--- config.mk ---
export PLATFORM = ihp-sg13g2
export DESIGN_NAME = tx_pkt_scheduler_flat
export DESIGN_NICKNAME = d
export VERILOG_FILES = /design/src/rtl/tx_pkt_scheduler_pkg.sv /design/src/rtl/tx_pkt_scheduler_if.sv /design/src/rtl/tx_pkt_scheduler_rr_arb2.sv /design/src/rtl/tx_pkt_scheduler.sv /design/src/flat_wrapper.sv
export SDC_FILE = /design/constraint.sdc
export NUM_CORES = 1
export LEC_CHECK = 0
export BUFFER_PORTS_ARGS = -buffer_cell sg13g2_buf_2
export CAP_MARGIN = 20
export CELL_PAD_IN_SITES_DETAIL_PLACEMENT = 2
export CELL_PAD_IN_SITES_GLOBAL_PLACEMENT = 2
export CORE_ASPECT_RATIO = 1.2
export CORE_MARGIN = 20
export CORE_UTILIZATION = 38
export DETAILED_ROUTE_END_ITERATION = 16
export PLACE_DENSITY = 0.94
export SETUP_SLACK_MARGIN = 0.02
export SLEW_MARGIN = 30
export SYNTH_ARGS = -nofsm -noshare
export SYNTH_HDL_FRONTEND = slang
export SYNTH_SLANG_ARGS = --single-unit
--- constraint.sdc ---
create_clock -name clk -period 3.7 [get_ports clk]
set_input_delay 0.555 -clock clk [delete_from_list [all_inputs] [get_ports clk]]
set_output_delay 0.555 -clock clk [all_outputs]
set_load 0.05 [all_outputs]
--- src/rtl/tx_pkt_scheduler_pkg.sv ---
// Shared TX-path definitions for the transmit scheduler and the packetizer.
//   - state_t   : one-hot scheduler state encoding
//   - hdr_t     : latched per-packet header (length in bits, modulation flag)
//   - beats_of(): payload bits -> AXIS beats (BPSK 1 bit/beat, QPSK 2 bits/beat)
//   - GAP_CYCLES_DEF : default idle gap after packet completion
package tx_pkt_scheduler_pkg;

    localparam int LEN_W          = 16;
    localparam int GAP_CYCLES_DEF = 4;

    typedef enum logic [4:0] {
        ST_IDLE   = 5'b00001,
        ST_LOAD   = 5'b00010,
        ST_STREAM = 5'b00100,
        ST_DRAIN  = 5'b01000,
        ST_GAP    = 5'b10000
    } state_t;

    typedef struct packed {
        logic [LEN_W-1:0] len;
        logic             is_bpsk;
    } hdr_t;

    // QPSK carries two payload bits per symbol beat; an odd trailing bit is dropped.
    function automatic logic [LEN_W-1:0] beats_of(input logic [LEN_W-1:0] len_bits,
                                                  input logic             is_bpsk);
        return is_bpsk ? len_bits : {1'b0, len_bits[LEN_W-1:1]};
    endfunction

endpackage

--- src/rtl/tx_pkt_scheduler_if.sv ---
// AXI-Stream style payload channel with header sideband.
//   tdata/tvalid/tready/tlast : usual stream handshake
//   tuser : modulation flag (1 = BPSK, 0 = QPSK)
//   len   : payload length in bits, stable while tvalid is high
// On the scheduler output, len carries the latched payload_length and tuser
// the latched is_bpsk of the granted packet.
interface tx_pkt_scheduler_if
    import tx_pkt_scheduler_pkg::*;
#(
    parameter int BYTES = 1
);
    logic [BYTES*8-1:0] tdata;
    logic               tvalid;
    logic               tready;
    logic               tlast;
    logic               tuser;
    logic [LEN_W-1:0]   len;

    modport master (output tdata, tvalid, tlast, tuser, len, input tready);
    modport slave  (input tdata, tvalid, tlast, tuser, len, output tready);
endinterface

--- src/rtl/tx_pkt_scheduler_rr_arb2.sv ---
// Two-requester round-robin arbiter.
//   clk, rst : clock, synchronous active-high reset
//   req[1:0] : request vector
//   adv      : commit the current winner as the last-granted source
//   win_idx  : index of the winning requester (valid when req != 0)
// last_grant resets to 1 so requester 0 wins the first contention.
module rr_arb2 (
    input  logic       clk,
    input  logic       rst,
    input  logic [1:0] req,
    input  logic       adv,
    output logic       win_idx
);
    logic last_grant;

    always_comb begin
        case (req)
            2'b01:   win_idx = 1'b0;
            2'b10:   win_idx = 1'b1;
            default: win_idx = ~last_grant;
        endcase
    end

    always_ff @(posedge clk) begin
        if (rst)      last_grant <= 1'b1;
        else if (adv) last_grant <= win_idx;
    end
endmodule

--- src/rtl/tx_pkt_scheduler.sv ---
// Two-source TX scheduler in front of the packetizer. Grants one source at a
// time round-robin, latches its header, forwards exactly one packet with a
// generated tlast, waits for pkt_done from the packetizer, then holds an idle
// gap so the packetizer always sees tvalid low between packets.
//   clk, rst   : symbol clock, synchronous active-high reset
//   enable     : allows new grants (only looked at in IDLE)
//   s0, s1     : source streams (slave side)
//   m          : packetizer stream; m.len = payload_length, m.tuser = is_bpsk
//   pkt_done   : packetizer end-of-packet pulse
//   grant      : one-hot active source, busy : not IDLE
//   err_tlast  : source tlast disagreed with generated tlast
//   err_len    : zero-beat request rejected
//   pkt_count  : completed packets (wraps)
module tx_pkt_scheduler
    import tx_pkt_scheduler_pkg::*;
#(
    parameter int BYTES      = 1,
    parameter int GAP_CYCLES = GAP_CYCLES_DEF
) (
    input  logic                 clk,
    input  logic                 rst,
    input  logic                 enable,
    tx_pkt_scheduler_if.slave    s0,
    tx_pkt_scheduler_if.slave    s1,
    tx_pkt_scheduler_if.master   m,
    input  logic                 pkt_done,
    output logic [1:0]           grant,
    output logic                 busy,
    output logic                 err_tlast,
    output logic                 err_len,
    output logic [15:0]          pkt_count
);
    localparam int         DW     = BYTES * 8;
    localparam logic [7:0] GAP_LD = 8'(GAP_CYCLES);

    state_t           state, state_nxt;
    hdr_t             hdr_q;
    logic [LEN_W-1:0] beat_cnt;
    logic [7:0]       gap_cnt;

    logic [1:0]       req;
    logic             arb_go, win_idx, zero_req, accept;
    logic [LEN_W-1:0] win_len, win_beats;
    logic             win_bpsk;

    logic             sel, sel_tvalid, sel_tlast, last_beat, xfer;
    logic [DW-1:0]    sel_tdata;

    assign req    = {s1.tvalid, s0.tvalid};
    assign arb_go = (state == ST_IDLE) && enable && (req != 2'b00);

    // The arbiter advances on rejections too, so a zero-length source
    // cannot starve the other one.
    rr_arb2 u_arb (
        .clk     (clk),
        .rst     (rst),
        .req     (req),
        .adv     (arb_go),
        .win_idx (win_idx)
    );

    assign win_len   = win_idx ? s1.len   : s0.len;
    assign win_bpsk  = win_idx ? s1.tuser : s0.tuser;
    assign win_beats = beats_of(win_len, win_bpsk);
    assign zero_req  = arb_go && (win_beats == '0);
    assign accept    = arb_go && !zero_req;

    assign sel        = grant[1];
    assign sel_tdata  = sel ? s1.tdata  : s0.tdata;
    assign sel_tvalid = sel ? s1.tvalid : s0.tvalid;
    assign sel_tlast  = sel ? s1.tlast  : s0.tlast;
    assign last_beat  = (beat_cnt == 16'd1);
    assign xfer       = (state == ST_STREAM) && sel_tvalid && m.tready;

    assign busy    = (state != ST_IDLE);
    assign m.len   = hdr_q.len;
    assign m.tuser = hdr_q.is_bpsk;

    always_comb begin
        state_nxt = state;
        m.tdata   = '0;
        m.tvalid  = 1'b0;
        m.tlast   = 1'b0;
        s0.tready = 1'b0;
        s1.tready = 1'b0;
        case (state)
            ST_IDLE:   if (accept) state_nxt = ST_LOAD;
            ST_LOAD:   state_nxt = ST_STREAM;
            ST_STREAM: begin
                m.tdata  = sel_tdata;
                m.tvalid = sel_tvalid;
                m.tlast  = last_beat;
                if (sel) s1.tready = m.tready;
                else     s0.tready = m.tready;
                if (xfer && last_beat) state_nxt = ST_DRAIN;
            end
            ST_DRAIN:  if (pkt_done) state_nxt = ST_GAP;
            ST_GAP:    if (gap_cnt == 8'd1) state_nxt = ST_IDLE;
            default:   state_nxt = ST_IDLE;
        endcase
    end

    always_ff @(posedge clk) begin
        if (rst) begin
            state     <= ST_IDLE;
            grant     <= 2'b00;
            hdr_q     <= '{len: '0, is_bpsk: 1'b1};
            beat_cnt  <= '0;
            gap_cnt   <= '0;
            pkt_count <= '0;
            err_tlast <= 1'b0;
            err_len   <= 1'b0;
        end else begin
            state     <= state_nxt;
            err_len   <= zero_req;
            // Source tlast is only checked; the generated tlast sets length.
            err_tlast <= xfer && (sel_tlast != last_beat);
            case (state)
                ST_IDLE: if (accept) begin
                    grant    <= win_idx ? 2'b10 : 2'b01;
                    hdr_q    <= '{len: win_len, is_bpsk: win_bpsk};
                    beat_cnt <= win_beats;
                end
                ST_STREAM: if (xfer) beat_cnt <= beat_cnt - 16'd1;
                ST_DRAIN: if (pkt_done) begin
                    pkt_count <= pkt_count + 16'd1;
                    gap_cnt   <= GAP_LD;
                end
                ST_GAP: begin
                    if (gap_cnt == 8'd1) grant <= 2'b00;
                    else                 gap_cnt <= gap_cnt - 8'd1;
                end
                default: ;
            endcase
        end
    end
endmodule

--- src/flat_wrapper.sv ---
// flat-port wrapper written by rule: the top's interface ports become plain ports
module tx_pkt_scheduler_flat import tx_pkt_scheduler_pkg::*;
#(
    parameter int BYTES      = 1,
    parameter int GAP_CYCLES = GAP_CYCLES_DEF
)
  (clk, rst, enable, pkt_done, grant, busy, err_tlast, err_len, pkt_count, s0_tdata, s0_tvalid, s0_tlast, s0_tuser, s0_len, s0_tready, s1_tdata, s1_tvalid, s1_tlast, s1_tuser, s1_len, s1_tready, m_tdata, m_tvalid, m_tlast, m_tuser, m_len, m_tready);
  tx_pkt_scheduler_if #(.BYTES(BYTES)) s0_i ();
  tx_pkt_scheduler_if #(.BYTES(BYTES)) s1_i ();
  tx_pkt_scheduler_if #(.BYTES(BYTES)) m_i ();
  input  logic clk;
  input  logic rst;
  input  logic enable;
  input  logic pkt_done;
  output logic [1:0] grant;
  output logic busy;
  output logic err_tlast;
  output logic err_len;
  output logic [15:0] pkt_count;
  input wire logic [$bits(s0_i.tdata)-1:0] s0_tdata;
  input wire logic [$bits(s0_i.tvalid)-1:0] s0_tvalid;
  input wire logic [$bits(s0_i.tlast)-1:0] s0_tlast;
  input wire logic [$bits(s0_i.tuser)-1:0] s0_tuser;
  input wire logic [$bits(s0_i.len)-1:0] s0_len;
  output wire logic [$bits(s0_i.tready)-1:0] s0_tready;
  input wire logic [$bits(s1_i.tdata)-1:0] s1_tdata;
  input wire logic [$bits(s1_i.tvalid)-1:0] s1_tvalid;
  input wire logic [$bits(s1_i.tlast)-1:0] s1_tlast;
  input wire logic [$bits(s1_i.tuser)-1:0] s1_tuser;
  input wire logic [$bits(s1_i.len)-1:0] s1_len;
  output wire logic [$bits(s1_i.tready)-1:0] s1_tready;
  output wire logic [$bits(m_i.tdata)-1:0] m_tdata;
  output wire logic [$bits(m_i.tvalid)-1:0] m_tvalid;
  output wire logic [$bits(m_i.tlast)-1:0] m_tlast;
  output wire logic [$bits(m_i.tuser)-1:0] m_tuser;
  output wire logic [$bits(m_i.len)-1:0] m_len;
  input wire logic [$bits(m_i.tready)-1:0] m_tready;
  assign s0_i.tdata = s0_tdata;
  assign s0_i.tvalid = s0_tvalid;
  assign s0_i.tlast = s0_tlast;
  assign s0_i.tuser = s0_tuser;
  assign s0_i.len = s0_len;
  assign s0_tready = s0_i.tready;
  assign s1_i.tdata = s1_tdata;
  assign s1_i.tvalid = s1_tvalid;
  assign s1_i.tlast = s1_tlast;
  assign s1_i.tuser = s1_tuser;
  assign s1_i.len = s1_len;
  assign s1_tready = s1_i.tready;
  assign m_tdata = m_i.tdata;
  assign m_tvalid = m_i.tvalid;
  assign m_tlast = m_i.tlast;
  assign m_tuser = m_i.tuser;
  assign m_len = m_i.len;
  assign m_i.tready = m_tready;
  tx_pkt_scheduler #(.BYTES(BYTES), .GAP_CYCLES(GAP_CYCLES)) u_core (.clk(clk), .rst(rst), .enable(enable), .s0(s0_i), .s1(s1_i), .m(m_i), .pkt_done(pkt_done), .grant(grant), .busy(busy), .err_tlast(err_tlast), .err_len(err_len), .pkt_count(pkt_count));
endmodule
--- ihp-sg13g2_excerpts/config.mk ---
# From ihp-sg13g2/config.mk (excerpt)
# A value set with ?= is a default, which the design's own settings replace.
export DONT_USE_CELLS += \
sg13g2_lgcp_1 \
sg13g2_sighold \
sg13g2_slgcp_1 \
sg13g2_dfrbp_2
export IO_PLACER_V ?= Metal2
export IO_PLACER_H ?= Metal3
export CORE_MARGIN ?= 17.5
export PLACE_DENSITY ?= 0.65
export MIN_ROUTING_LAYER    ?= Metal2
export MAX_ROUTING_LAYER    ?= Metal5
--- ihp-sg13g2_excerpts/tech.lef ---
# From ihp-sg13g2/lef/sg13g2_tech.lef (excerpt)
LAYER Metal1
  TYPE ROUTING ;
  DIRECTION HORIZONTAL ;
  PITCH 0.42 ;
  WIDTH 0.16 ;
END Metal1
LAYER Metal2
  TYPE ROUTING ;
  DIRECTION VERTICAL ;
  PITCH 0.48 ;
  WIDTH 0.20 ;
END Metal2
LAYER Metal3
  TYPE ROUTING ;
  DIRECTION HORIZONTAL ;
  PITCH 0.42 ;
  WIDTH 0.20 ;
END Metal3
LAYER Metal4
  TYPE ROUTING ;
  DIRECTION VERTICAL ;
  PITCH 0.48 ;
  WIDTH 0.20 ;
END Metal4
LAYER Metal5
  TYPE ROUTING ;
  DIRECTION HORIZONTAL ;
  PITCH 0.42 ;
  WIDTH 0.20 ;
END Metal5
# From ihp-sg13g2/lef/sg13g2_stdcell.lef (excerpt)
SITE CoreSite
  CLASS CORE ;
  SIZE 0.48 BY 3.78 ;
END CoreSite
--- ihp-sg13g2_excerpts/setRC.tcl ---
# From ihp-sg13g2/setRC.tcl (excerpt)
# Resistance in kohm and capacitance in pF, per um of wire. Final timing uses extracted values instead.
set_layer_rc -layer Metal2 -resistance 2.53519E-03 -capacitance 1.69121E-04
set_layer_rc -layer Metal3 -resistance 1.54329E-03 -capacitance 1.82832E-04
set_layer_rc -layer Metal4 -resistance 6.31424E-04 -capacitance 1.66454E-04
set_layer_rc -layer Metal5 -resistance 6.84051E-04 -capacitance 8.57431E-05
set_wire_rc -signal -resistance 2.07259E-03 -capacitance 1.73072E-04
set_wire_rc -clock -resistance 2.48603E-03 -capacitance 1.44812E-04
--- ihp-sg13g2_excerpts/cells.lib ---
/* Excerpt of the cell library that the flow read, with its values unchanged. It holds, for a
   selection of cell families, the type with the most instances after synthesis (run 1). It also
   covers part of the worst setup path after synthesis (run 1). Delay tables are given for some arcs
   of that path, cut to the rows and columns near its slews and loads. Of an arc's conditions, only
   those that set its delay on the path are kept. Other cells, attributes and tables are omitted. */
/* ihp-sg13g2/lib/sg13g2_stdcell_typ_1p20V_25C.lib */
library (sg13g2_stdcell_typ_1p20V_25C) {
  delay_model : table_lookup;
  capacitive_load_unit (1,pf);
  leakage_power_unit : "1pW";
  time_unit : "1ns";
  voltage_unit : "1V";
  nom_temperature : 25;
  nom_voltage : 1.2;
  operating_conditions (sg13g2_stdcell_typ_1p20V_25C) {
    process : 1;
    temperature : 25;
    voltage : 1.2;
  }
  lu_table_template (TIMING_DELAY_7x7ds1) {
    variable_1 : input_net_transition;
    variable_2 : total_output_net_capacitance;
  }
  cell (sg13g2_a21oi_2) {
    area : 14.5152;
    pin (Y) {
      direction : "output";
      function : "!((A1*A2)+B1)";
      max_capacitance : 0.6;
      timing () {
        related_pin : "A2";
        timing_sense : negative_unate;
        timing_type : combinational;
        cell_rise (TIMING_DELAY_7x7ds1) {
          index_1 ("0.0186, 0.0966");
          index_2 ("0.001, 0.0468, 0.078");
          values ( \
            "0.0509954, 0.185723, 0.276053", \
            "0.0785486, 0.218856, 0.309313" \
          );
        }
      }
    }
    pin (A1) {
      direction : "input";
      capacitance : 0.00581304;
      rise_capacitance : 0.00575811;
      fall_capacitance : 0.00586796;
    }
    pin (A2) {
      direction : "input";
      capacitance : 0.00608028;
      rise_capacitance : 0.00617136;
      fall_capacitance : 0.0059892;
    }
    pin (B1) {
      direction : "input";
      capacitance : 0.00564011;
      rise_capacitance : 0.00578165;
      fall_capacitance : 0.00549856;
    }
  }
  cell (sg13g2_buf_8) {
    area : 23.5872;
    pin (X) {
      direction : "output";
      function : "A";
      max_capacitance : 2.4;
      timing () {
        related_pin : "A";
        timing_sense : positive_unate;
        timing_type : combinational;
        cell_rise (TIMING_DELAY_7x7ds1) {
          index_1 ("0.0186, 0.0966, 0.174");
          index_2 ("0.001, 0.1872");
          values ( \
            "0.0558704, 0.128711", \
            "0.0936785, 0.167695", \
            "0.118276, 0.194256" \
          );
        }
      }
    }
    pin (A) {
      direction : "input";
      capacitance : 0.00856578;
      rise_capacitance : 0.00870885;
      fall_capacitance : 0.00842272;
    }
  }
  cell (sg13g2_dfrbpq_1) {
    area : 48.9888;
    cell_leakage_power : 510.516;
    pin (Q) {
      direction : "output";
      function : "IQ";
      max_capacitance : 0.3;
    }
    pin (CLK) {
      direction : "input";
      capacitance : 0.00276968;
      rise_capacitance : 0.00296935;
      fall_capacitance : 0.00253673;
    }
    pin (D) {
      direction : "input";
      capacitance : 0.00141962;
      rise_capacitance : 0.00140953;
      fall_capacitance : 0.00142972;
    }
    pin (RESET_B) {
      direction : "input";
      capacitance : 0.00508666;
      rise_capacitance : 0.00509659;
      fall_capacitance : 0.00507838;
    }
    ff (IQ,IQN) {
      clear : "RESET_B'";
      clocked_on : "CLK";
      next_state : "D";
    }
  }
  cell (sg13g2_inv_1) {
    area : 5.4432;
    cell_leakage_power : 63.0032;
    pin (Y) {
      direction : "output";
      function : "!(A)";
      max_capacitance : 0.3;
    }
    pin (A) {
      direction : "input";
      capacitance : 0.00286745;
      rise_capacitance : 0.0029192;
      fall_capacitance : 0.00281571;
    }
  }
  cell (sg13g2_mux2_2) {
    area : 19.9584;
    pin (X) {
      direction : "output";
      function : "(!S*A0)+(S*A1)";
      max_capacitance : 0.6;
      timing () {
        related_pin : "S";
        timing_sense : negative_unate;
        timing_type : combinational;
        when : "(A0 * !A1)";
        cell_fall (TIMING_DELAY_7x7ds1) {
          index_1 ("0.0186, 0.0966");
          index_2 ("0.001, 0.0468");
          values ( \
            "0.15996, 0.238554", \
            "0.193317, 0.272163" \
          );
        }
      }
    }
    pin (A0) {
      direction : "input";
      capacitance : 0.00277208;
      rise_capacitance : 0.00281155;
      fall_capacitance : 0.0027326;
    }
    pin (A1) {
      direction : "input";
      capacitance : 0.00287527;
      rise_capacitance : 0.00291488;
      fall_capacitance : 0.00283566;
    }
    pin (S) {
      direction : "input";
      capacitance : 0.00504218;
      rise_capacitance : 0.0050886;
      fall_capacitance : 0.00499575;
    }
  }
  cell (sg13g2_nor2_1) {
    area : 7.2576;
    cell_leakage_power : 82.9235;
    pin (Y) {
      direction : "output";
      function : "!(A+B)";
      max_capacitance : 0.3;
    }
    pin (A) {
      direction : "input";
      capacitance : 0.00304068;
      rise_capacitance : 0.00301218;
      fall_capacitance : 0.00306918;
    }
    pin (B) {
      direction : "input";
      capacitance : 0.00291906;
      rise_capacitance : 0.00299277;
      fall_capacitance : 0.00284534;
    }
  }
  cell (sg13g2_nor2b_2) {
    area : 12.7008;
    pin (Y) {
      direction : "output";
      function : "!(A+!B_N)";
      max_capacitance : 0.6;
      timing () {
        related_pin : "B_N";
        timing_sense : positive_unate;
        timing_type : combinational;
        cell_fall (TIMING_DELAY_7x7ds1) {
          index_1 ("0.0186, 0.0966");
          index_2 ("0.001, 0.0468, 0.078");
          values ( \
            "0.0700496, 0.129777, 0.165906", \
            "0.10684, 0.167617, 0.203814" \
          );
        }
      }
    }
    pin (A) {
      direction : "input";
      capacitance : 0.00567165;
      rise_capacitance : 0.00582798;
      fall_capacitance : 0.00551533;
    }
    pin (B_N) {
      direction : "input";
      capacitance : 0.00268047;
      rise_capacitance : 0.00272502;
      fall_capacitance : 0.00263592;
    }
  }
}
==> Yosys cells after proc, flatten, opt, wreduce, memory -nomap -nowiden <==
Cells that the tools add are included.
Widths: inputs -> output; s select.
{ "totals": {"register_bits": 67, "inputBits": 59, "output_inout_bits": 50, "word_cells": 80} }
{ "classes": {"n_addsub": 3, "eq_ne": 17, "n_mux": 29, "bitwise_logic": 1, "reduce_logical": 20} }
{ "op_table": {"columns": ["op", "count"], "rows": [
  ["$mux 16", 4],
  ["$mux 8", 4],
  ["$pmux 16 s2", 1],
  ["$pmux 5 s5", 1],
  ["$mux 5", 4],
  ["$add 16x1->16 const B", 1],
  ["$eq 16x1->1 const B", 1],
  ["$logic_not 16->1", 1],
  ["$pmux 8 s2", 1],
  ["$sub 16x1->16 const B", 1],
  ["$mux 1", 9],
  ["$reduce_and 3->1", 3],
  ["$eq 8x1->1 const B", 1],
  ["$logic_and 1x1->1", 8],
  ["$reduce_bool 2->1", 4],
  ["$sub 8x1->8 const B", 1],
  ["$mux 2", 3],
  ["$ne 2x1->1 const B", 3],
  ["$ne 2x2->1 const B", 3],
  ["$eq 5x1->1 const B", 1],
  ["$eq 5x2->1 const B", 1],
  ["$eq 5x3->1 const B", 1],
  ["$eq 5x4->1 const B", 1],
  ["$eq 5x5->1 const B", 1],
  ["other kinds (10)", 11]
]} }

==> Logic depth before layout (Yosys ltp) <==
Gate-level depths: netlist (run 1).
{ "depth": {"depth_word": 10, "mapped_depth": 13, "depth_no_buf": 8} }

==> By module <==
From an unflattened synthesis (run 1), not the netlist that was laid out.
{ "hier_totals": {"hier_cells": 507, "area_unflattened_um2": 8164.5} }
{ "by_module_without_submodules": {"columns": ["mod", "instances", "cells_each", "area_each_um2", "seq_area_each_um2"], "rows": [
  ["tx_pkt_scheduler", 1, 497, 8035.7, 3233.3],
  ["rr_arb2", 1, 10, 128.8, 49.0]
]} }

==> Worst setup path before layout (run 1) <==
OpenSTA, ideal clock, no wires.
{ "synth_path": {"path_kind": "input-to-reg", "start": "input port s0_tvalid", "end": "register u_core.hdr_q, in the netlist u_core.m.len[11]", "setup_ns": 0.125, "arrival_time_ns": 2.077, "t_required_ns": 3.575, "setup_slack_ns": 1.498, "stages": 13, "path_buffers": 5, "path_cell_list": "buf_8 nand2b_1 buf_8 a21oi_2 buf_8 mux2_2 a221oi_1 nand4_1 o21ai_1 buf_4 buf_16 mux2_1 nor2b_2"} }
{ "synth_between": {"elab_chain_len": 9, "elab_cells_between_ends": 13, "cone_classes": "eq/ne: 2; mux: 4; reduce/logical: 7"} }
{ "synth_lines": {"columns": ["element", "line", "source"], "rows": [
  ["start: declaration", "flat_wrapper.sv:21", "input wire logic [$bits(s0_i.tvalid)-1:0] s0_tvalid;"],
  ["$eq 2x2->1 / $eq 2x1->1 (equally long branches)", "tx_pkt_scheduler_rr_arb2.sv:17", "case (req)"],
  ["$pmux 1 s2", "tx_pkt_scheduler_rr_arb2.sv:17", null],
  ["$mux 16 / $mux 1 (equally long branches)", "tx_pkt_scheduler.sv:62, tx_pkt_scheduler.sv:63", null],
  ["$mux 16", "tx_pkt_scheduler_pkg.sv:27", "return is_bpsk ? len_bits : {1'b0, len_bits[LEN_W-1:1]};"],
  ["$logic_not 16->1", "tx_pkt_scheduler.sv:65", "assign zero_req = arb_go && (win_beats == '0);"],
  ["$logic_and 1x1->1", "tx_pkt_scheduler.sv:65", null],
  ["$logic_not 1->1", "tx_pkt_scheduler.sv:66", "assign accept = arb_go && !zero_req;"],
  ["$logic_and 1x1->1", "tx_pkt_scheduler.sv:66", null],
  ["$reduce_and 2->1 (no source line)", null, null],
  ["end signal: assignment", "tx_pkt_scheduler.sv:107", "hdr_q <= '{len: '0, is_bpsk: 1'b1};"],
  ["end signal: assignment", "tx_pkt_scheduler.sv:121", "hdr_q <= '{len: win_len, is_bpsk: win_bpsk};"],
  ["end: declaration", "tx_pkt_scheduler.sv:37", "hdr_t hdr_q;"]
]} }
Several ways; a longest one is shown, not always the timed one.
A chain may end at the register's enable or synchronous reset.

==> Worst setup path after layout (run 1) <==
{ "layout_path": {"start": "input port s0_tvalid", "end": "register u_core.beat_cnt[11]"} }
{ "layout_between": {"elab_chain_len": 10, "elab_cells_between_ends": 20, "cone_classes": "eq/ne: 4; mux: 7; reduce/logical: 9"} }
{ "layout_lines": {"columns": ["element", "line", "source"], "rows": [
  ["$eq 2x2->1 / $eq 2x1->1 (equally long branches)", "tx_pkt_scheduler_rr_arb2.sv:17", null],
  ["$pmux 1 s2", "tx_pkt_scheduler_rr_arb2.sv:17", null],
  ["$mux 16 / $mux 1 (equally long branches)", "tx_pkt_scheduler.sv:62, tx_pkt_scheduler.sv:63", null],
  ["$mux 16", "tx_pkt_scheduler_pkg.sv:27", null],
  ["$logic_not 16->1", "tx_pkt_scheduler.sv:65", null],
  ["$logic_and 1x1->1", "tx_pkt_scheduler.sv:65", null],
  ["$logic_not 1->1", "tx_pkt_scheduler.sv:66", null],
  ["$logic_and 1x1->1", "tx_pkt_scheduler.sv:66", null],
  ["$ne 2x1->1 (no source line)", null, null],
  ["$reduce_and 3->1 (no source line)", null, null],
  ["end signal: assignment", "tx_pkt_scheduler.sv:122", "beat_cnt <= win_beats;"],
  ["end signal: assignment", "tx_pkt_scheduler.sv:124", "ST_STREAM: if (xfer) beat_cnt <= beat_cnt - 16'd1;"],
  ["end: declaration", "tx_pkt_scheduler.sv:38", "logic [LEN_W-1:0] beat_cnt;"]
]} }
Several ways; a longest one is shown, not always the timed one. The select of a mux whose other input is x is not followed.

==> Cells and area after synthesis (run 1), for the excerpt's cell types <==
{ "synth_cell_usage": {"columns": ["cell", "count", "total_area_um2"], "rows": [
  ["nor2_1", 76, 551.6],
  ["dfrbpq_1", 67, 3282.2],
  ["inv_1", 50, 272.2],
  ["buf_8", 9, 212.3],
  ["nor2b_2", 9, 114.3],
  ["a21oi_2", 2, 29.0],
  ["mux2_2", 1, 20.0],
  ["other types (29)", 390, 4141.1],
  ["all cells", 604, 8622.6]
]} }

==> Worst setup path after synthesis (run 1), arc by arc <==
OpenSTA, ideal clock, no wires.
{ "synth_launch": {"path_kind": "input-to-reg", "port_arrival_ns": 0.5550} }
{ "synth_path_arcs": {"columns": ["cell", "arc", "edge_in_out", "input_transition_ns", "fanout", "output_load_pF", "arc_delay_ns", "t_out_ns"], "rows": [
  ["buf_8", "A->X", "fall->fall", 0.0000, 6, 0.0192, 0.0606, 0.6156],
  ["nand2b_1", "A_N->Y", "fall->fall", 0.0222, 1, 0.0084, 0.0960, 0.7115],
  ["buf_8", "A->X", "fall->fall", 0.0628, 6, 0.0222, 0.0916, 0.8031],
  ["a21oi_2", "A2->Y", "fall->rise", 0.0254, 1, 0.0087, 0.0762, 0.8793],
  ["buf_8", "A->X", "rise->rise", 0.0668, 10, 0.0512, 0.0990, 0.9783],
  ["mux2_2", "S->X", "rise->fall", 0.0405, 3, 0.0090, 0.1830, 1.1613],
  ["a221oi_1", "A2->Y", "fall->rise", 0.0452, 2, 0.0058, 0.1714, 1.3327],
  ["nand4_1", "A->Y", "rise->fall", 0.1417, 3, 0.0091, 0.1647, 1.4975],
  ["o21ai_1", "A2->Y", "fall->rise", 0.1500, 1, 0.0039, 0.1243, 1.6218],
  ["buf_4", "A->X", "rise->rise", 0.0942, 4, 0.0398, 0.1435, 1.7653],
  ["buf_16", "A->X", "rise->rise", 0.0582, 10, 0.0466, 0.0842, 1.8494],
  ["mux2_1", "S->X", "rise->fall", 0.0272, 1, 0.0026, 0.1471, 1.9966],
  ["nor2b_2", "B_N->Y", "fall->fall", 0.0391, 1, 0.0014, 0.0803, 2.0768]
]} }
{ "synth_path_end": {"arrival_time_ns": 2.0768, "t_required_ns": 3.5751, "setup_slack_ns": 1.4983} }

==> metrics.cfg, run 1 <==
[run_status]
status=finished, violations left
violations=fanout limit

[setup_path]
crit_chain=buf_2 > nand2b_1 > a21oi_2 > buf_1 > mux2_1 > and4_1 > nand4_1 > o21ai_1 > buf_1 > buf_1 > mux2_1 > o21ai_1
cp-end-kind=register
path_common_cell=buf_1
crit_type=in -> reg
critPathSlowestCell=nand2b_1
path_buf_inv=4
ff2ff_path_depth=13
cp.depth=12
critical-path-top-delay-family=buffers and inverters
cp.arrival_ps=2890
cp_max_fo=8
cpPeakStageDelay_ps=240
required_ps=3860
startpoint_type=input pin

[route]
drt_iter0_drc=339
vias_per_cell=6.22
ant_nets=0
avgRoutedWirePerCell_um=32.4
drt_wl_total_um=26000
num_vias=5001
drtPass1Iterations=4
route.detailed.drc=0

[placement]
placed_cell_area_um2=9830
hpwl_um=20000
place_ws_ps=701
port_buffers=108
globalplace.congestion=0.561

[timing]
finalSetupTns_ps=0
period_share_pct=74.0
setup_viol=0
whs_ps=304
fanout_violations=1
hold_viol_final=0
rsz0062_at_grt=no
fin_ws_ps=963
slew_viol_final=0
worst_slew_pin_slew_ps=548
slew-limit-headroom_pct=78.1
finClkSkew_ps=11.4
clock.fmax_ghz=0.365
fin_crit_ps=2740

[layout]
n_antenna_cell=0
area_growth_syn_to_layout_pct=23.5
final_common_cell=buf_2
drive_above_1_share_pct=17.2
nFillCells=1470
seqCellArea_um2=3280
fin_util_pct=48.9
nets=852
mostFrequentLayoutCells=buf_2, nor2_1, dfrbpq_1, tiehi, inv_1
multi_input_area_um2=4530
stdcell_area_um2=10700

[pwr]
ir_worst_vdd_uv=7660
p_leak_nw=734
power.density_nw_per_um2=226

[yosys]
ys_seq_elements=67
syn_area_per_cell_um2=14.3
ys_warn_count=1
yosys.area.top_type_share_pct=38.1
synth_xor_xnor_area_share_pct=4.04
ys.flop_type=dfrbpq_1
syn_area_um2=8620
synth.area.mux_share_pct=6.99
synth_top_cell_by_area=dfrbpq_1
synth_compound_area_share_pct=12.8
yosysSeqAreaShare_pct=38.1
synth_cells=604
synth.area.top_cells=dfrbpq_1, nor2_1, mux2_1
synthSimpleGateAreaFrac_pct=28.7
ys_types=36
synth_comb_area_leader=simple AND/OR/NAND/NOR gates

[clocking]
cts-root-buf=buf_8
cts_buffer_depth=2
clock_latency_ps=300
cts_resized=0
clock-sinks=67
cts_tree=built
ctsHoldBuffers=0
htree_levels=4
postCtsSetupBuffers=0
clkTransAtPathRegs_ps=30
numCtsBuffers=17

[global_routing]
globalRouteOverflowTotal=0
grt_start_max_net_pins=17
grt_pass1_wl_um=39200
antenna_found_initial=0
track_usage_pct=9.72
grt_pass1_vias=5202

[hold_path]
hp-class=reg -> reg
worstHoldPathCells=2

[floorplan]
initial_core_util_pct=39.6
num_rows=42
taps=0
die_area_um2=36400
die_w_um=178
ios=109
core_area_um2=21800
die_y_um=205

[flow_run]
maxCapViolations=0

-- report_power, final --
group          switching (mW)  internal (mW)
clock network           0.287          0.657
registers              0.0228           1.03
logic                   0.254          0.158
-- kinds of logic after synthesis --
logic type,count (synthesis)
XOR/XNOR,24
buffers and inverters,92
multiplexers,32
other,1
AO/OA/AOI/OAI,113
AND/OR/NAND/NOR,275
flip-flops,67
-- synthesized netlist by cell type, drive strengths merged (2+ instances only) --
cell type,instances
nor2,76
and2,15
and4,7
nand3,20
or4,4
nand2b,19
a21o,2
xor2,12
nor4,7
or3,5
nand2,37
nand3b,6
buf,42
nand4,9
o21ai,37
mux2,31
or2,17
inv,50
nor3,11
and3,4
nor2b,38
a21oi,41
dfrbpq,67
xnor2,12
a22oi,32
-- layer usage --
layer   up-vias  routed length, µm  share of wire, %  global-route usage (%)
Metal1     2401                  -                 -                       -
Metal2     2458              15300                59                    27.6
Metal3      142               9550                37                    12.4
Metal4        0               1170               4.5                   0.643
Metal5        -                  0                 0                       0
-- worst reg2reg max path, delay by kind of cell (launching register included) --
kind,cells,stage delay (ps)
buffers and inverters,5,970
AND/OR/NAND/NOR,3,530
AO/OA/AOI/OAI,4,520
flip-flops,1,230
multiplexers,1,210
-- path summary, 6_finish.rpt --
kind                            slack, ps                  end                    start
worst max register to register       1080  u_core.beat_cnt[11]  u_core.u_arb.last_grant
worst max-delay path                  960  u_core.beat_cnt[11]                s0_tvalid
worst min register to register        300   u_core.beat_cnt[9]       u_core.beat_cnt[9]
worst min-delay path                  300   u_core.beat_cnt[9]       u_core.beat_cnt[9]
-- through the flow --
step                      std cells  total power, mW
after global placement          774             1.44
after global routing            804             2.49
final                           804             2.41
after floorplan                 670             1.35
after detailed placement        774             1.46
after CTS                       804             2.42
-- registers in the layout, indices dropped and copies added (netlist names) --
signal	cells
u_core.m.len	16
u_core.beat_cnt	16
u_core.pkt_count	16
u_core.err_tlast	1
u_core.err_len	1
u_core.u_arb.last_grant	1
u_core.state	5
u_core.gap_cnt	8
u_core.grant	2
u_core.m.tuser	1
-- cell type report --
| class | count | area share [%] |
|---|---|---|
| clock inverters | 13 | 0.664 |
| inverters | 50 | 2.56 |
| multi-input cells | 444 | 42.6 |
| tie cells | 67 | 4.57 |
| repair buffers | 146 | 11.8 |
| clock buffers | 17 | 7.04 |
| flip-flops and latches | 67 | 30.8 |
Note: power is estimated with default switching activity, not from simulation.
==> run 2: changes to the inputs <==
Settings changed: CORE_UTILIZATION 38 to 32, PLACE_DENSITY 0.94 to 0.84.
Clock period 3.7 ns to 2.5 ns, I/O delays scaled along.
==> run 2 against run 1 <==
Against the previous run: largest power group unchanged; worst hold slack got worse by 45 ps; the run still ends with fanout limit unresolved; flip-flop and latch count did not move; global-route usage fell by 2.0 points.
==> metrics.cfg, run 2 (synthesis gave the netlist of run 1 again) <==
[route]
route.detailed.drc=0  ; unchanged
wl_metal2_um=14300  ; was 15300 µm
wl_metal4_um=602  ; was 1170 µm
drt_iter0_drc=222  ; was 339
drtPass1Iterations=4  ; unchanged
avgRoutedWirePerCell_um=29.1  ; was 32.4 µm
drt_wl_total_um=23800  ; was 26000 µm
wl_metal3_um=8880  ; was 9550 µm
num_vias=4628  ; was 5001
ant_nets=0  ; unchanged
vias_per_cell=5.66  ; was 6.22

[placement]
globalplace.congestion=0.565  ; was 0.561
hpwl_um=19600  ; was 20000 µm
place_inst=787  ; was 774
port_buffers=108  ; unchanged
placed_cell_area_um2=9960  ; was 9830 µm²
place_ws_ps=27.7  ; was 701 ps

[timing]
finClkSkew_ps=17.8  ; was 11.4 ps
hold_viol_final=0  ; unchanged
clock.fmax_ghz=0.458
slew-limit-headroom_pct=86.5  ; was 78.1%
finalSetupTns_ps=0  ; unchanged
period_share_pct=87.3
whs_ps=259  ; was 304 ps
rsz0062_at_grt=no  ; unchanged
fin_crit_ps=2180
worst_slew_pin_slew_ps=338  ; was 548 ps
setup_viol=0  ; unchanged
fanout_violations=1  ; unchanged
fin_ws_ps=318  ; was 963 ps
slew_viol_final=0  ; unchanged

[setup_path]
required_ps=2680  ; was 3860 ps
cp_max_fo=8  ; unchanged
crit_chain=buf_2 > nand2b_1 > buf_1 > buf_1 > buf_1 > a22oi_1 > a22oi_1 > and4_1 > nand4_1 > buf_1 > o21ai_1 > buf_2 > buf_1 > nand2_1 > a21oi_1  ; was buf_2 > nand2b_1 > a21oi_2 > buf_1 > mux2_1 > and4_1 > nand4_1 > o21ai_1 > buf_1 > buf_1 > mux2_1 > o21ai_1
cp.arrival_ps=2360  ; was 2890 ps
startpoint_type=input pin  ; unchanged
cp-end-kind=register  ; unchanged
crit_type=in -> reg  ; unchanged
path_common_cell=buf_1  ; unchanged
cpPeakStageDelay_ps=200  ; was 240 ps
critPathSlowestCell=buf_1  ; was nand2b_1

[layout]
n_antenna_cell=0  ; unchanged
fin_util_pct=41.5  ; was 48.9%
nets=865  ; was 852
stdcell_area_um2=10800  ; was 10700 µm²
final_cells=817  ; was 804
mostFrequentLayoutCells=buf_2, nor2_1, dfrbpq_1, tiehi, inv_1  ; unchanged
area_growth_syn_to_layout_pct=25.1  ; was 23.5%
drive_above_1_share_pct=17.9  ; was 17.2%
final_common_cell=buf_2  ; unchanged

[clocking]
clock-sinks=67  ; unchanged
cts_resized=0  ; unchanged
cts_buffer_depth=2  ; unchanged
ctsHoldBuffers=0  ; unchanged
cts-root-buf=buf_8  ; unchanged
clkTransAtPathRegs_ps=30  ; about the same
clock_latency_ps=300  ; about the same
cts_tree=built  ; unchanged
numCtsBuffers=17  ; unchanged
postCtsSetupBuffers=0  ; unchanged
htree_levels=4  ; unchanged

[global_routing]
globalRouteOverflowTotal=0  ; unchanged
grt_pass1_vias=4994  ; was 5202
track_usage_pct=7.72  ; was 9.72%
grt_start_max_net_pins=17  ; unchanged
antenna_found_initial=0  ; unchanged
grt_pass1_wl_um=36500  ; was 39200 µm

[floorplan]
taps=0  ; unchanged
die_y_um=220  ; was 205 µm
ios=109  ; unchanged
num_rows=46  ; was 42
initial_core_util_pct=33.2  ; was 39.6%
core_area_um2=26000  ; was 21800 µm²
die_w_um=190  ; was 178 µm
die_area_um2=41700  ; was 36400 µm²

[hold_path]
hp-class=in -> reg  ; was reg -> reg

[pwr]
ir_worst_vdd_uv=5790  ; was 7660 µV
p_comb_share_pct=17.1  ; about the same
p_int_mw=2.74  ; was 1.85 mW
power.density_nw_per_um2=328  ; was 226 nW/µm²
p_total_mw=3.54  ; was 2.41 mW
p_leak_nw=978  ; was 734 nW
swShare_pct=22.5  ; was 23.4%
power.switching_mw=0.795  ; was 0.564 mW
pwr-share-seq_pct=43.9  ; was 43.7%
clkPwrFrac_pct=39.0  ; was 39.2%

[flow_run]
maxCapViolations=0  ; unchanged

[run_status]
status=finished, violations left  ; unchanged
violations=fanout limit  ; unchanged

==> run 2: path summary, 6_finish.rpt <==
check             cells after the start                    start                  end  slack (ps)
setup reg to reg                     13  u_core.u_arb.last_grant      u_core.m.len[8]         430
setup / recovery                     15                s0_tvalid      u_core.m.len[8]         320
hold reg to reg                       2      u_core.beat_cnt[11]  u_core.beat_cnt[11]         290
hold / removal                        2                      rst  u_core.pkt_count[5]         260
==> run 2: area by class of cell <==
| class | count | area [µm²] |
|---|---|---|
| Multi-Input combinational cell | 444 | 4530 |
| Fill cell | 1818 | 15200 |
| Sequential cell | 67 | 3280 |
| Tie cell | 67 | 486 |
| Clock buffer | 17 | 749 |
| Clock inverter | 13 | 70.8 |
| Timing Repair Buffer | 159 | 1390 |
| Inverter | 50 | 272 |
==> run 2: power groups by stage <==
stage | combinational (mW) | sequential (mW) | clock (mW)
5_1_grt | 0.663 | 1.56 | 1.46
4_1_cts | 0.606 | 1.56 | 1.41
2_1_floorplan | 0.404 | 1.60 | 0
3_3_place_gp | 0.575 | 1.57 | 0
3_5_place_dp | 0.600 | 1.57 | 0
6_report | 0.605 | 1.55 | 1.38
==> run 2: metal layers <==
metal	track usage, %	vias to the layer above	part of all wire, %
Metal1	-	2437	-
Metal2	22.2	2121	60
Metal3	10.1	68	37
Metal4	0.0321	2	2.5
Metal5	0	-	0.017
==> run 2: worst max-delay path: cells and delay by family <==
| kind | cells | cell delay (ps) |
|---|---|---|
| compound gates | 4 | 460 |
| simple gates | 4 | 480 |
| buf+inv | 7 | 1050 |
==> run 3: changes to the inputs <==
Settings changed: PLACE_DENSITY 0.84 to default, PLACE_DENSITY_LB_ADDON from default to 0.1.
==> run 3 against run 2 <==
Against the previous run: the flow still finishes with violations (fanout limit); maximum frequency shrank 4.2%; clock skew shrank 4.1 ps; utilization about the same; setup slack lost 96 ps; wire length about the same; combinational power decreased by 0.8%; cell count up 0.61%; clock power about the same; total power increased by 0.13%; highest routed layer is now Metal4.
==> metrics.cfg, run 3 (synthesis gave the netlist of run 1 again) <==
[run_status]
status=finished, violations left  ; unchanged
violations=fanout limit  ; unchanged

[global_routing]
grt.metal3_usage_pct=10.1  ; about the same
grt_pass1_vias=5035  ; was 4994
globalRouteOverflowTotal=0  ; unchanged
grt_pass1_wl_um=36200  ; was 36500 µm
use_metal4_pct=0  ; was 0.0321%
grt_start_max_net_pins=17  ; unchanged
grt.busiest_layer=Metal2  ; unchanged
antenna_found_initial=0  ; unchanged
track_usage_pct=7.68  ; was 7.72%
use_metal2_pct=22.1  ; was 22.2%

[setup_path]
r2r_setup_slack_ps=220  ; was 430 ps
required_ps=2680  ; about the same
timing.rr.start=u_core.u_arb.last_grant  ; unchanged
crit_chain=buf_1 > buf_1 > buf_1 > nor2b_1 > a22oi_1 > a22oi_1 > nand4_1 > mux2_1 > o21ai_1 > buf_2 > buf_2 > mux2_1 > nor2b_2  ; was buf_2 > nand2b_1 > buf_1 > buf_1 > buf_1 > a22oi_1 > a22oi_1 > and4_1 > nand4_1 > buf_1 > o21ai_1 > buf_2 > buf_1 > nand2_1 > a21oi_1
cp-end-kind=register  ; unchanged
cp_max_fo=8  ; unchanged
critPathSlowestCell=dfrbpq_1  ; was buf_1
cpPeakStageDelay_ps=270  ; was 200 ps
path_common_cell=buf_1  ; unchanged
crit-reg2reg-capture=u_core.m.len[12]  ; was u_core.m.len[8]
cp.arrival_ps=2450  ; was 2360 ps
crit_type=reg -> reg  ; was in -> reg
startpoint_type=register  ; was input pin
ff2ff_path_depth=13  ; unchanged

[floorplan]
die_area_um2=41700  ; unchanged
core_area_um2=26000  ; unchanged
ios=109  ; unchanged
num_rows=46  ; unchanged
taps=0  ; unchanged
initial_core_util_pct=33.2  ; unchanged
die_y_um=220  ; unchanged
die_w_um=190  ; unchanged

[layout]
stdcell_area_um2=10800  ; about the same
drive_above_1_share_pct=17.6  ; was 17.9%
final_common_cell=buf_2  ; unchanged
mostFrequentLayoutCells=buf_2, nor2_1, dfrbpq_1, tiehi, inv_1  ; unchanged
n_antenna_cell=0  ; unchanged
area_growth_syn_to_layout_pct=25.2  ; was 25.1%
nets=870  ; was 865
fin_util_pct=41.6  ; was 41.5%

[timing]
worst_slew_pin_slew_ps=341  ; was 338 ps
period_share_pct=91.1  ; was 87.3%
setup_viol=0  ; unchanged
hold_viol_final=0  ; unchanged
clock.fmax_ghz=0.439  ; was 0.458 GHz
slew_viol_final=0  ; unchanged
fanout_violations=1  ; unchanged
fin_crit_ps=2280  ; was 2180 ps
slew-limit-headroom_pct=86.4  ; was 86.5%
finalSetupTns_ps=0  ; unchanged
finClkSkew_ps=13.7  ; was 17.8 ps
rsz0062_at_grt=no  ; unchanged
fin_ws_ps=222  ; was 318 ps

[route]
avgRoutedWirePerCell_um=28.9  ; was 29.1 µm
num_vias=4716  ; was 4628
vias_per_cell=5.74  ; was 5.66
drtPass1Iterations=4  ; unchanged
drt_iter0_drc=232  ; was 222
ant_nets=0  ; unchanged
route.detailed.drc=0  ; unchanged
drt_wl_total_um=23800  ; about the same

[hold_path]
hp-class=reg -> reg  ; was in -> reg
worstHoldPathCells=2  ; unchanged
whs_endpoint=u_core.m.len[0]  ; was u_core.pkt_count[5]
hp-start=u_core.m.len[0]  ; was rst

[placement]
hpwl_um=19800  ; was 19600 µm
place_ws_ps=-11.1  ; was 27.7 ps
globalplace.congestion=0.549  ; was 0.565
placed_cell_area_um2=9960  ; about the same
port_buffers=108  ; unchanged

[pwr]
ir_worst_vdd_uv=6440  ; was 5790 µV
p_total_mw=3.54  ; about the same
p_leak_nw=977  ; was 978 nW
power.density_nw_per_um2=328  ; about the same

[clocking]
numCtsBuffers=17  ; unchanged
clock_latency_ps=300  ; about the same
cts_tree=built  ; unchanged
cts-root-buf=buf_8  ; unchanged
cts_buffer_depth=2  ; unchanged
clkTransAtPathRegs_ps=30  ; about the same
clock-sinks=67  ; unchanged
htree_levels=4  ; unchanged
ctsHoldBuffers=0  ; unchanged

[flow_run]
maxCapViolations=0  ; unchanged

## run 3: cell types whose count changed in the layout (fill, tap and decap cells not counted)
cell	change
buf_4	-2
buf_8	-1
buf_2	+2
buf_1	+6
## run 3: area by class of cell
cell class | instances | area (µm²)
tie | 67 | 486
inverter | 50 | 272
fill | 1811 | 15200
multi-input combinational | 444 | 4530
timing repair buffer | 164 | 1400
sequential | 67 | 3280
clock buffer | 17 | 749
clock inverter | 13 | 70.8
## run 3: how the worst max path moves through the flow
stage,start,to,slack [ps],depth (start not counted)
finish,u_core.u_arb.last_grant,u_core.m.len[12],220,13
global route,u_core.u_arb.last_grant,u_core.beat_cnt[11],20,13
CTS,u_core.u_arb.last_grant,u_core.beat_cnt[11],200,12
detailed placement,s0_tvalid,u_core.beat_cnt[11],-10,10
global placement,s0_tvalid,u_core.beat_cnt[9],50,10
floorplan,s0_tvalid,u_core.m.len[11],480,13
## run 3: critical path, delay by kind of cell, from the launching register on
family                 cells  cell delay (ps)
and+or+nand+nor            3              370
buffers and inverters      5              770
DFF                        1              270
muxes                      2              390
AOI/OAI and AO/OA          3              380
## run 3: routing by layer
layer / part of all wire [%] / up-vias / routed length [µm]
Metal1: - / 2441 / -
Metal4: 4.4 / 0 / 1040
Metal5: 0 / - / 0
Metal3: 37 / 90 / 8770
Metal2: 59 / 2185 / 14000
## run 3: where the power goes
part           switching, mW  internal [mW]
clock network          0.417          0.972
registers             0.0289           1.53
logic                  0.357          0.244
total                  0.802           2.74
## run 3: repair_timing
action / CTS / global route
setup buffers: 0 / 2
endpoints found under the setup margin: 0 / 4
resized for setup: 0 / 1
## run 3: per-stage QoR
stage	std cells	hold slack (ps)
after floorplan	670	266
after global placement	790	281
after detailed placement	790	294
after CTS	820	302
after global routing	822	322
final	822	301
